`config.mk`:
```
export PLATFORM = ihp-sg13g2
export DESIGN_NAME = weight_stream_reader
export DESIGN_NICKNAME = d
export VERILOG_FILES = /design/src/rtl/weight_stream_reader.sv
export SDC_FILE = /design/constraint.sdc
export NUM_CORES = 1
export LEC_CHECK = 0
export BUFFER_PORTS_ARGS = -buffer_cell sg13g2_buf_2
export CAP_MARGIN = 30
export CORE_ASPECT_RATIO = 1.75
export CORE_MARGIN = 24
export CORE_UTILIZATION = 61
export CTS_BUF_LIST = sg13g2_buf_4 sg13g2_buf_8
export CTS_CLUSTER_SIZE = 6
export DETAILED_ROUTE_END_ITERATION = 8
export PLACE_DENSITY = 0.88
export SYNTH_ARGS = -nofsm -noshare
export SYNTH_HDL_FRONTEND = slang
export SYNTH_SLANG_ARGS = --single-unit
```
`constraint.sdc`:
```
create_clock -name i_clk -period 4.25 [get_ports i_clk]
set_input_delay 0.425 -clock i_clk [delete_from_list [all_inputs] [get_ports i_clk]]
set_output_delay 0.425 -clock i_clk [all_outputs]
set_load 0.02 [all_outputs]
```
`src/rtl/weight_stream_reader.sv`:
```
// weight_stream_reader
//   Read-side sequencer for a single-port weight BRAM with a negedge read port.
//   On an accepted START it issues DEPTH sequential reads from address 0 and
//   streams the words to the neuron MAC over a valid/ready handshake. A 2-entry
//   output buffer absorbs the one-cycle read latency and MAC backpressure.
//   The BRAM is never written.
//
//   Optional feature: define WSR_CHECKSUM_EN to add o_checksum, the XOR of every
//   word handshaken in the current pass (cleared on START accept).
`timescale 1ns/1ps

module weight_stream_reader #(
  parameter int DEPTH  = 28,
  parameter int ADDR_W = 5,
  parameter int DATA_W = 16
) (
  input  logic              i_clk,
  input  logic              i_rst,
  input  logic              i_start,
  output logic              o_busy,
  output logic              o_done,
  output logic [ADDR_W-1:0] o_bram_addr,
  output logic              o_bram_en,
  output logic              o_bram_we,
  input  logic [DATA_W-1:0] i_bram_do,
  output logic [DATA_W-1:0] o_w_data,
  output logic              o_w_valid,
  input  logic              i_w_ready,
  output logic              o_w_last,
  output logic [ADDR_W-1:0] o_w_idx
`ifdef WSR_CHECKSUM_EN
  ,
  output logic [DATA_W-1:0] o_checksum
`endif
);

  // One extra bit so that DEPTH == 2**ADDR_W is reachable without wrapping.
  localparam int                CNT_W    = ADDR_W + 1;
  localparam logic [CNT_W-1:0]  DEPTH_C  = CNT_W'(DEPTH);
  localparam logic [ADDR_W-1:0] LAST_IDX = ADDR_W'(DEPTH - 1);

  typedef enum logic [1:0] {
    S_IDLE = 2'd0,
    S_RUN  = 2'd1,
    S_FIN  = 2'd2
  } state_t;

  // One buffered word together with where it came from.
  typedef struct packed {
    logic [DATA_W-1:0] data;
    logic [ADDR_W-1:0] idx;
    logic              last;
  } entry_t;

  state_t            r_state;
  state_t            w_state_next;

  logic [CNT_W-1:0]  r_rd_ptr;
  logic              r_bram_en;
  logic [ADDR_W-1:0] r_bram_addr;

  logic [1:0]        r_occ;
  entry_t            r_head;
  entry_t            r_tail;
  entry_t            w_new;

  logic              w_start_acc;
  logic              w_pop;
  logic              w_push;
  logic              w_issue;
  logic [2:0]        w_level;

  // A read issued on the previous edge returns its data on this edge, so the
  // registered enable doubles as the "one read in flight" flag.
  assign w_push = r_bram_en;

  // The in-flight read is tagged with the address it was issued to.
  assign w_new = {i_bram_do, r_bram_addr, (r_bram_addr == LAST_IDX)};

  // FSM state register.
  always_ff @(posedge i_clk or posedge i_rst) begin
    if (i_rst) begin
      r_state <= S_IDLE;
    end else begin
      r_state <= w_state_next;
    end
  end

  // Next-state, handshake and read-issue decisions.
  always_comb begin
    w_state_next = r_state;
    w_start_acc  = 1'b0;
    w_issue      = 1'b0;
    w_pop        = (r_occ != 2'd0) && i_w_ready;
    // Buffer occupancy plus in-flight read after this cycle's pop; a new read
    // may only be issued if the result still leaves room for it.
    w_level      = {1'b0, r_occ} + {2'b00, r_bram_en} - {2'b00, w_pop};
    case (r_state)
      S_IDLE: begin
        if (i_start) begin
          w_start_acc  = 1'b1;
          w_state_next = S_RUN;
        end
      end
      S_RUN: begin
        w_issue = (r_rd_ptr < DEPTH_C) && (w_level < 3'd2);
        if (w_pop && r_head.last) begin
          w_state_next = S_FIN;
        end
      end
      S_FIN: begin
        w_state_next = S_IDLE;
      end
      default: begin
        w_state_next = S_IDLE;
      end
    endcase
  end

  // Read pointer and BRAM port registers; the address holds after the last read.
  always_ff @(posedge i_clk or posedge i_rst) begin
    if (i_rst) begin
      r_rd_ptr    <= '0;
      r_bram_en   <= 1'b0;
      r_bram_addr <= '0;
    end else begin
      r_bram_en <= w_issue;
      if (w_start_acc) begin
        r_rd_ptr <= '0;
      end else if (w_issue) begin
        r_rd_ptr    <= r_rd_ptr + CNT_W'(1);
        r_bram_addr <= r_rd_ptr[ADDR_W-1:0];
      end
    end
  end

  // Two-entry output FIFO; the head entry drives the MAC interface.
  always_ff @(posedge i_clk or posedge i_rst) begin
    if (i_rst) begin
      r_occ  <= 2'd0;
      r_head <= '0;
      r_tail <= '0;
    end else begin
      if (w_push && !w_pop) begin
        if (r_occ == 2'd0) begin
          r_head <= w_new;
        end else begin
          r_tail <= w_new;
        end
        r_occ <= r_occ + 2'd1;
      end else if (!w_push && w_pop) begin
        // With one entry the head is simply left stale (valid drops).
        if (r_occ == 2'd2) begin
          r_head <= r_tail;
        end
        r_occ <= r_occ - 2'd1;
      end else if (w_push && w_pop) begin
        // Occupancy stays the same; the issue rule keeps this at one entry,
        // the two-entry branch only keeps the FIFO coherent.
        if (r_occ == 2'd1) begin
          r_head <= w_new;
        end else begin
          r_head <= r_tail;
          r_tail <= w_new;
        end
      end
    end
  end

`ifdef WSR_CHECKSUM_EN
  logic [DATA_W-1:0] r_checksum;

  // Running XOR of every handshaken word in the current pass.
  always_ff @(posedge i_clk or posedge i_rst) begin
    if (i_rst) begin
      r_checksum <= '0;
    end else if (w_start_acc) begin
      r_checksum <= '0;
    end else if (w_pop) begin
      r_checksum <= r_checksum ^ r_head.data;
    end
  end

  assign o_checksum = r_checksum;
`endif

  assign o_busy      = (r_state == S_RUN);
  assign o_done      = (r_state == S_FIN);
  assign o_bram_en   = r_bram_en;
  assign o_bram_addr = r_bram_addr;
  assign o_bram_we   = 1'b0;
  assign o_w_valid   = (r_occ != 2'd0);
  assign o_w_data    = r_head.data;
  assign o_w_idx     = r_head.idx;
  assign o_w_last    = r_head.last & o_w_valid;

endmodule
```
## Word-level counts from Yosys, hierarchy flattened

Cells that the tools add are included.
Widths: inputs -> output; s select.

| cells by class | value |
|---|---|
| bitwise gates (word level) | 2 |
| div/mod/pow operators | 0 |
| $mul | 0 |
| mux-type cells | 21 |
| shifts and indexed selects | 0 |
| equal/unequal tests | 12 |
| magnitude comparators | 2 |
| reduce and logical (&&, ||, !) cells | 19 |
| $add $sub $neg | 5 |

Operator list:

| kind | number |
|---|---|
| $mux 22 | 11 |
| $mux 6 | 2 |
| $mux 2 | 4 |
| $ne 2x2->1 const B | 4 |
| $reduce_bool 2->1 | 4 |
| $add 6x1->6 const B | 1 |
| $logic_and 1x1->1 | 6 |
| $lt 6x5->1 const B | 1 |
| $eq 5x5->1 const B | 1 |
| $eq 2x1->1 const B | 2 |
| $eq 2x2->1 const B | 2 |
| $logic_not 2->1 | 2 |
| $ne 2x1->1 const B | 2 |
| $pmux 2 s2 | 1 |
| $reduce_and 2->1 | 2 |
| $reduce_and 4->1 | 1 |
| $add 2x1->3 | 1 |
| $lt 3x2->1 const B | 1 |
| $mux 1 | 3 |
| $ne 3x2->1 const B | 1 |
| $reduce_and 3->1 | 1 |
| $reduce_bool 3->1 | 1 |
| $sub 3x1->3 | 1 |
| $add 2x1->2 const B | 1 |
| 4 further kinds | 5 |

| word-level totals | value |
|---|---|
| RAM bits | 0 |
| bits in read-only memories | 0 |
| bits in registers | 60 |
| input bits | 20 |
| word-level logic and storage cells | 72 |
| bits in latches | 0 |
| memories kept | 0 |
| output and inout bits | 32 |

## Depth between registers and ports, before layout

Gate-level depths: netlist of the first run.

| logic depth | value |
|---|---|
| depth after elaboration | 8 |
| mapped depth | 7 |
| gate-level depth less buffers | 5 |

## Worst setup path before layout of the first run

No wires, ideal clock.

| path | value |
|---|---|
| path kind | input to register |
| start | in i_w_ready |
| end | reg r_rd_ptr[0] |
| library setup time | 0.127 ns |
| data arrival time | 1.080 ns |
| stages on the path | 6 |
| slack | 3.044 ns |
| path buffers | 1 |
| required time | 4.123 ns |
| path through | nand2b_2 nor2b_2 o21ai_1 buf_8 nand3_1 o21ai_1 |

| between the ends | value |
|---|---|
| cells in the longest elaborated chain, start to end | 6 |

Ends and longest elaborated chain:

| item | line | RTL |
|---|---|---|
| from (decl) | 28 | `input logic i_w_ready,` |
| $logic_and 1x1->1 | 94 | `w_pop = (r_occ != 2'd0) && i_w_ready;` |
| $sub 3x1->3 | 97 | `w_level = {1'b0, r_occ} + {2'b00, r_bram_en} - {2'b00, w_pop};` |
| $lt 3x2->1 | 106 | `w_issue = (r_rd_ptr < DEPTH_C) && (w_level < 3'd2);` |
| $logic_and 1x1->1 | 106 |  |
| $mux 1 | 98 | `case (r_state)` |
| $reduce_bool 2->1 (no source line) | - |  |
| to (signal assigned) | 131 | `r_rd_ptr <= r_rd_ptr + CNT_W'(1);` |
| to (decl) | 58 | `logic [CNT_W-1:0] r_rd_ptr;` |

Every way passes these cells.
A chain may end at the register's enable or synchronous reset.

## Worst setup path in the final report of the first run

| path | value |
|---|---|
| start | reg r_occ[0] |
| end | reg r_head, in the netlist o_w_idx[4] |

| between the ends | value |
|---|---|
| cells in the longest elaborated chain, start to end | 6 |
| elaborated cells on any way between the ends | 17 |
| classes of those cells | eq/ne: 4; mux: 4; reduce/logical: 9 |

Ends and longest elaborated chain:

| item | line | RTL |
|---|---|---|
| from (decl) | 62 | `logic [1:0] r_occ;` |
| from (signal assigned) | 150 | `r_occ <= r_occ + 2'd1;` |
| from (signal assigned) | 156 | `r_occ <= r_occ - 2'd1;` |
| $reduce_bool 2->1 | 94 |  |
| $logic_and 1x1->1 | 94 |  |
| $logic_not 1->1 | 144 | `if (w_push && !w_pop) begin` |
| $logic_and 1x1->1 | 144 |  |
| $ne 3x2->1 (no source line), or another cell as far along | - |  |
| $reduce_and 3->1 (no source line) | - |  |
| to (signal assigned) | 146 | `r_head <= w_new;` |
| to (signal assigned) | 154 | `r_head <= r_tail;` |
| to (signal assigned) | 161 | `r_head <= w_new;` |
| to (decl) | 63 | `entry_t r_head;` |

Parallel ways exist; a longest one is shown, timed or not. The select of a mux whose other input is x is not followed.

==> flow_summary.toml, run 1 <==
[status]
status = "finished, violations left"
violations = "fanout limit"

[setup_path]
worstRegToRegCells = 7
criticalPathCategory = "flop to flop"
timing.rr.start = "r_occ[0]$_DFFE_PP0P_"
end_kind = "flop"
crit_chain = "nor2b_2 > nor2_1 > o21ai_1 > buf_1 > buf_1 > mux2_1 > mux2_1"
critical_path_buf_inv_count = 2
startpoint = "r_occ[0]$_DFFE_PP0P_"
startpoint_type = "flop"
worstSetupPathDepth = 7
cp_max_fo = 8
cp_data_arrival_time_ps = 1710
critPathMaxStageDelay_ps = 260
cp.required_ps = 4460
cp_slowest_cell = "buf_1"
cp_top_family = "buffers and inverters"

[floorplan]
coreArea_um2 = 8040
rows = 31
dieArea_um2 = 19700
taps = 0
die_h_um = 169
io_pins = 52
start_util = 0.630
die_w_um = 117

[yosys]
synth_xor_area_frac = 0.00287
ys_ff_latch = 60
synth-compound-area-share = 0.0322
synthSimpleGateAreaFrac = 0.0688
avgSynthCellArea_um2 = 22.0
synth_warnings = 1
ys_seq_area_frac = 0.580
syn_area_um2 = 5070
synth.area.top_cells = "dfrbpq_1, mux2_1, buf_1, o21ai_1, nand2_1"
yosys-mux-area-fraction = 0.244
synth_comb_area_leader = "multiplexers"
synth_nets = 250
yosysTopAreaCellShare = 0.580
yosysMostFrequentCell = "mux2_1"
syn_inst = 230
synth_flop_cell = "dfrbpq_1"
synthTopCellsByCount = "mux2_1, dfrbpq_1, buf_1"
synth_cell_types = 24
synth_top_cell_by_area = "dfrbpq_1"

[timing]
max_slew_margin = 0.850
period_minus_slack_ps = 1510
fin_crit_sh = 0.354
drv_fanout = 1
whs_ps = 289
setup_viol = 0
fmax_ghz = 0.664
tightest_slew_ps = 377
rsz0062_at_grt = "false"
timing_hold_violations_final = 0
clock_skew_ps = 4.79
slew_violations = 0
setup-tns-final_ps = 0

[clock_tree]
root_buffer = "buf_4"
path_clk_slew_ps = 30
cts_setup_buffers = 0
cts.sinks = 60
cts_tree = "done"
cts.hold.buffers_added = 0
ctsResizeCount = 0
clockBufferDepth = 2
worstSkewPairLatency_ps = 330
cts_max_level = 4
cts_buffers = 17

[job]
cap_violations = 0

[detailed_routing]
finalWirelength_um = 8060
drt_iter0_drc = 94
num_vias = 1708
route.antenna.remaining_nets = 0
dr.pass1.iters = 6
routed_via_density = 6.04
drc = 0
wire_per_inst_um = 28.5

[global_route]
grt_pass1_wl_um = 12600
use_metal4 = 0
grt_overflow_total = 0
grt_max_degree = 17
grtUsagemetal2 = 0.177
antenna_found_initial = 0
busiest_layer = "Metal2"
grt_usage = 0.0606
metal3_usage = 0.0783
first_global_vias = 1837

[min_path]
min-delay-start = "r_rd_ptr[5]$_DFFE_PP0P_"
hp-class = "flop to flop"
holdPathStages = 1

[cells_and_area]
drive_gt1_frac = 0.254
layout.nets = 301
area_delta_synth_final_pct = 13.5
diodes = 0

[power_and_ir_drop]
power_density_nw_per_um2 = 428
p_total_uw = 2460
p_leak_uw = 0.186
worst_ir_drop_vdd_uv = 4030

[place]
portBuffers = 50
hpwl_um = 6140
gp_congestion = 0.516
==> cells in the final DEF, fill, tap and decap left out <==
| cell | Yosys | routed |
|---|---|---|
| nor4_1 | 1 | 1 |
| buf_8 | 3 | 16 |
| nor2_1 | 8 | 8 |
| nand2b_2 | 1 | 1 |
| nand3_1 | 4 | 4 |
| or2_1 | 2 | 2 |
| a21oi_2 | 2 | 2 |
| buf_2 | 3 | 50 |
| nor2b_2 | 2 | 2 |
| a21o_1 | 2 | 2 |
| o21ai_1 | 11 | 11 |
| nand2_1 | 10 | 10 |
| dfrbpq_1 | 60 | 60 |
| and3_1 | 1 | 1 |
| nand2b_1 | 3 | 3 |
| xor2_1 | 1 | 1 |
| tielo | 1 | 1 |
| mux2_1 | 68 | 68 |
| and2_1 | 3 | 3 |
| inv_1 | 8 | 12 |
| buf_4 | 0 | 1 |
| a21oi_1 | 1 | 1 |
| nor3_1 | 4 | 4 |
| nor2b_1 | 1 | 1 |
| buf_1 | 30 | 18 |
==> where the power goes <==
part / total (uW) / switching (uW) / internal [uW]
registers: 1240 / 107 / 1140
logic: 776 / 347 / 429
clock network: 441 / 155 / 285
==> worst paths after layout <==
kind / end / slack, ps
max: o_w_idx[4]$_DFFE_PP0P_ / 2740
min: r_rd_ptr[5]$_DFFE_PP0P_ / 290
max reg2reg: o_w_idx[4]$_DFFE_PP0P_ / 2740
min reg2reg: r_rd_ptr[5]$_DFFE_PP0P_ / 290
max in group asynchronous: o_w_data[15]$_DFFE_PP0P_ / 3000
min in group asynchronous: o_w_data[14]$_DFFE_PP0P_ / 370
==> flip-flops by register name (all words and copies together) (netlist names) <==
signal       flops
r_tail          22
o_w_data        16
r_rd_ptr         6
o_bram_addr      5
o_w_idx          5
r_occ            2
r_state          2
o_bram_en        1
r_head           1
==> stage by stage <==
stage                     cell area (um2)  utilization  std cells  worst slack, ps
after floorplan                      5070            -        230             2560
after global placement               5330        0.663        262             2580
after detailed placement             5330        0.663        262             2540
after CTS                            5750        0.715        283             2750
after global routing                 5750        0.715        283             2640
final                                5750        0.715        283             2740
==> worst register-to-register path, stage delays in order, from the launching register on <==
cell	delay, ps
dfrbpq_1	240
nor2b_2	150
nor2_1	40
o21ai_1	130
buf_1	230
buf_1	260
mux2_1	220
mux2_1	120
==> layer usage <==
| metal | wire length (um) | up-vias |
|---|---|---|
| Metal5 | 10 | - |
| Metal4 | 258 | 2 |
| Metal3 | 2940 | 39 |
| Metal2 | 4860 | 756 |
| Metal1 | - | 911 |
==> area by class of cell <==
class	count	area, um2
clock buffer	17	392
clock inverter	4	21.8
fill	354	2300
inverter	8	43.5
multi-input combinational	125	1760
sequential	60	2940
tie	1	7.26
timing repair buffer	68	584
==> logic make-up (layout without fill, tap and decap cells) <==
| logic type | Yosys count | after routing |
|---|---|---|
| compound gates | 16 | 16 |
| xor+xnor | 1 | 1 |
| buf+inv | 44 | 97 |
| flops | 60 | 60 |
| mux | 68 | 68 |
| other cells | 1 | 1 |
| simple gates | 40 | 40 |
Power figures use the tool's default switching activity.
==> inputs of run 2 (changes only) <==
CORE_UTILIZATION = 57   (was 61)
PLACE_DENSITY = 0.83   (was 0.88)
clock period = 1.6 ns   (was 4.25 ns; I/O delays follow)
==> flow_summary.toml, run 2 (synthesized netlist as in run 1, its figures left out) <==
[status]
status = "finished, violations left"
violations = "fanout limit"

[setup_path]
cp_slowest_cell = "o21ai_1"
critPathMaxStageDelay_ps = 350
cp_max_fo = 8
cp.required_ps = 1800
cp_top_family = "compound AO/OA/AOI/OAI gates"
cp_common_cell = "o21ai_1"
critical_path_buf_inv_count = 1
rrSetupSlack_ps = 310
cp_data_arrival_time_ps = 1490
criticalPathCategory = "flop to flop"
startpoint_type = "flop"
end_kind = "flop"
crit_chain = "nand2b_1 > a21oi_2 > o21ai_1 > buf_1 > nand2_1 > o21ai_1"

[floorplan]
dieArea_um2 = 20600
taps = 0
start_util = 0.590
die_w_um = 119
rows = 32
coreArea_um2 = 8590
io_pins = 52
die_h_um = 173

[cells_and_area]
mostFrequentLayoutCell = "mux2_1"
mostFrequentLayoutCells = "mux2_1, dfrbpq_1, buf_2"
diodes = 0
drive_gt1_frac = 0.270
largest_register = "r_tail"
layout.nets = 307
area_delta_synth_final_pct = 15.0
largest_register_ffs = 22

[clock_tree]
root_buffer = "buf_4"
ctsResizeCount = 0
path_clk_slew_ps = 30
cts_tree = "done"
cts_max_level = 4
worstSkewPairLatency_ps = 330
cts_buffers = 17
clockBufferDepth = 2
cts.sinks = 60

[timing]
clock_skew_ps = 3.60
tightest_slew_ps = 390
period_minus_slack_ps = 1290
fin_crit_sh = 0.807
max_slew_margin = 0.844
fmax_ghz = 0.774
rsz0062_at_grt = "false"
setup_viol = 0
whs_ps = 33.3
slew_violations = 0
timing_hold_violations_final = 0
drv_fanout = 1
setup-tns-final_ps = 0

[power_and_ir_drop]
worst_ir_drop_vdd_uv = 7330
power_density_nw_per_um2 = 1130
p_leak_uw = 0.218

[detailed_routing]
finalWirelength_um = 8220
routed_via_density = 6.03
drt_iter0_drc = 106
dr.pass1.iters = 4
route.antenna.remaining_nets = 0
drc = 0
wire_per_inst_um = 28.4
num_vias = 1744

[global_route]
first_global_vias = 1890
grt_pass1_wl_um = 12900
grt_usage = 0.0605
grt_max_degree = 17
antenna_found_initial = 0
grt_overflow_total = 0

[min_path]
hp-class = "primary input to flop"

[place]
hpwl_um = 6380
portBuffers = 50
gp_congestion = 0.500

[job]
cap_violations = 0
[run 2: changes by cell type in the layout (fill, tap and decap cells not counted), sizes merged]
cell         before  now
dlygate4sd3       0    1
buf              85   90
[run 2: timing repair]
| action | CTS | global route |
|---|---|---|
| setup buffers | 0 | 0 |
| endpoints found under the setup margin | 0 | 0 |
| endpoints found under the hold margin | 0 | 1 |
| hold buffers | 0 | 1 |
[run 2: metrics by stage]
| stage | power, uW | cells | setup slack (ps) | area, um2 | util |
|---|---|---|---|---|---|
| final | 6600 | 289 | 308 | 5830 | 0.678 |
| after global routing | 6930 | 289 | 217 | 5830 | 0.678 |
| after CTS | 6650 | 288 | 307 | 5810 | 0.676 |
| after detailed placement | 5460 | 267 | 318 | 5400 | 0.628 |
| after global placement | 5370 | 267 | 384 | 5400 | 0.628 |
| after floorplan | 5030 | 230 | 180 | 5070 | - |
[run 2: power by group]
part | switching (uW) | internal (uW) | total, uW
Combinational | 931 | 1180 | 2110
Clock | 416 | 758 | 1170
Sequential | 292 | 3020 | 3310
[run 2: layer usage]
layer   routed length, um  global-route usage  vias up
Metal1                  -                   -      922
Metal2               4950               0.169      800
Metal3               3190              0.0842       20
Metal4                 75                   0        2
Metal5                  2                   0        -
[run 2: area by class of cell]
class / count / area (um2)
clock buffer: 17 / 392
clock inverter: 4 / 21.8
fill: 393 / 2770
inverter: 8 / 43.5
multi-input combinational: 125 / 1760
sequential: 60 / 2940
tie: 1 / 7.26
timing repair buffer: 74 / 662
[run 2: final timing paths]
kind,start,to,depth (start not counted)
worst min register to register,r_tail[4]$_DFFE_PP0P_,r_tail[4]$_DFFE_PP0P_,2
worst min-delay path,i_bram_do[11],r_tail[17]$_DFFE_PP0P_,2
min in group asynchronous,i_rst,r_tail[19]$_DFFE_PP0P_,2
max in group asynchronous,i_rst,o_w_data[15]$_DFFE_PP0P_,4
worst max-delay path,o_bram_en$_DFF_PP0_,o_bram_addr[2]$_DFFE_PP0P_,6
worst max register to register,o_bram_en$_DFF_PP0_,o_bram_addr[2]$_DFFE_PP0P_,6
==> inputs of run 3 (changes only) <==
CORE_UTILIZATION = 51   (was 57)
PLACE_DENSITY = 0.79   (was 0.83)
clock period = 1.04 ns   (was 1.6 ns; I/O delays follow)
==> flow_summary.toml, run 3 (synthesized netlist as in run 1, its figures left out) <==
[cells_and_area]
mostFrequentLayoutCells = "mux2_1, buf_2, dfrbpq_1"
fillCellCount = 454
multiInputGateArea_um2 = 1780
diodes = 0
finalNonFillerCells = 336
area_delta_synth_final_pct = 29.2
drive_gt1_frac = 0.313
layout.nets = 343
mostFrequentLayoutCell = "mux2_1"
ff_latch_area_um2 = 2940
largest_register = "r_tail"
largest_register_ffs = 22

[clock_tree]
worstSkewPairLatency_ps = 320
path_clk_slew_ps = 30
cts_max_level = 4
cts_tree = "done"
clockBufferDepth = 2
root_buffer = "buf_4"
cts.sinks = 60
cts_buffers = 17

[setup_path]
cp.required_ps = 1230
critPathMaxStageDelay_ps = 240
cp_slowest_cell = "o21ai_1"
startpoint_type = "flop"
cp_data_arrival_time_ps = 1300
end_kind = "flop"
crit_chain = "buf_1 > buf_8 > a21oi_2 > o21ai_1 > buf_2 > nand3_1 > o21ai_1"
cp_max_fo = 5
cp_common_cell = "o21ai_1"
criticalPathCategory = "flop to flop"

[job]
cap_violations = 0

[timing]
max_slew_margin = 0.895
setup_viol = 8
tightest_slew_ps = 262
setup-tns-final_ps = -196
clock_skew_ps = 3.27
fmax_ghz = 0.898
fin_crit_sh = 1.07
worst_slack_ps = -73.3
period_minus_slack_ps = 1110
rsz0062_at_grt = "true"
drv_fanout = 1
slew_violations = 0
timing_hold_violations_final = 0

[power_and_ir_drop]
worst_ir_drop_vdd_uv = 16000
p_leak_uw = 0.248
power_density_nw_per_um2 = 1680

[detailed_routing]
wire_per_inst_um = 26.5
finalWirelength_um = 8890
route.antenna.remaining_nets = 0
wl_metal2_um = 5410
routed_via_density = 5.74
dr.pass1.iters = 4
dr_wl_metal4_um = 225
num_vias = 1927
wl_metal3_um = 3260
drt_iter0_drc = 109
drc = 0

[place]
gp_congestion = 0.509
place_inst = 283
pre_cts_slack_ps = -18.9
portBuffers = 50
hpwl_um = 6450

[floorplan]
taps = 0
io_pins = 52
die_w_um = 123
coreArea_um2 = 9620
rows = 34
die_h_um = 180
dieArea_um2 = 22200
start_util = 0.526

[global_route]
first_global_vias = 2037
grt_overflow_total = 0
grt_max_degree = 17
grt_pass1_wl_um = 13500
grt_usage = 0.0568
antenna_found_initial = 0

[min_path]
hp-class = "primary input to flop"

[status]
status = "finished, violations left"
violations = "fanout limit, setup timing"
[run 3: changes by cell type in the layout (fill, tap and decap cells not counted), sizes merged]
cell,delta
buf,+21
inv,+11
dlygate4sd3,+15
[run 3: worst paths after layout]
kind	start	cells after the start	end	slack, ps
worst max-delay path	r_occ[0]$_DFFE_PP0P_	7	r_rd_ptr[0]$_DFFE_PP0P_	-70
worst min-delay path	i_w_ready	4	r_state[1]$_DFFE_PP0P_	50
worst max register to register	r_occ[0]$_DFFE_PP0P_	7	r_rd_ptr[0]$_DFFE_PP0P_	-70
worst min register to register	r_tail[4]$_DFFE_PP0P_	2	r_tail[4]$_DFFE_PP0P_	290
max in group asynchronous	i_rst	4	o_bram_addr[0]$_DFFE_PP0P_	690
min in group asynchronous	i_rst	2	r_tail[20]$_DFFE_PP0P_	60
[run 3: per-stage QoR]
step	hold slack (ps)	cell area [um2]	utilization	power, uW
global placement	274	5630	0.585	8650
global route	39.4	6540	0.680	11600
floorplan	197	5070	-	7730
finish	49.1	6540	0.680	11000
CTS	30.2	6370	0.662	10700
detailed placement	280	5630	0.585	8750
[run 3: layout make-up]
type / instances / share of cell area
clock buffers: 17 / 0.0599
clock inverters: 15 / 0.0125
inverters: 8 / 0.00693
multi-input cells: 125 / 0.272
flip-flops and latches: 60 / 0.450
tie cells: 1 / 0.00111
repair buffers: 110 / 0.197
[run 3: timing repair]
| action | in CTS | in global routing |
|---|---|---|
| resized for setup | 3 | 20 |
| endpoints found under the hold margin | 16 | 0 |
| hold buffers | 16 | 0 |
| endpoints found under the setup margin | 17 | 43 |
| setup buffers | 0 | 5 |
| pin swaps | 0 | 5 |
[run 3: critical path: cells and delay by family (launching register included)]
kind	cells	cell delay [ps]
DFF	1	180
buffers and inverters	3	330
and+or+nand+nor	1	110
AOI/OAI and AO/OA	3	340
[run 3: routing by layer]
metal / global-route usage / vias up / share of wire
Metal5: 0 / - / 0
Metal3: 0.0753 / 32 / 0.37
Metal2: 0.165 / 882 / 0.61
Metal1: - / 1013 / -
Metal4: 0 / 0 / 0.025
[run 3: power breakdown]
group / internal [uW] / switching, uW / total [uW]
logic: 2420 / 1670 / 4090
registers: 4650 / 404 / 5060
clock network: 1200 / 671 / 1870
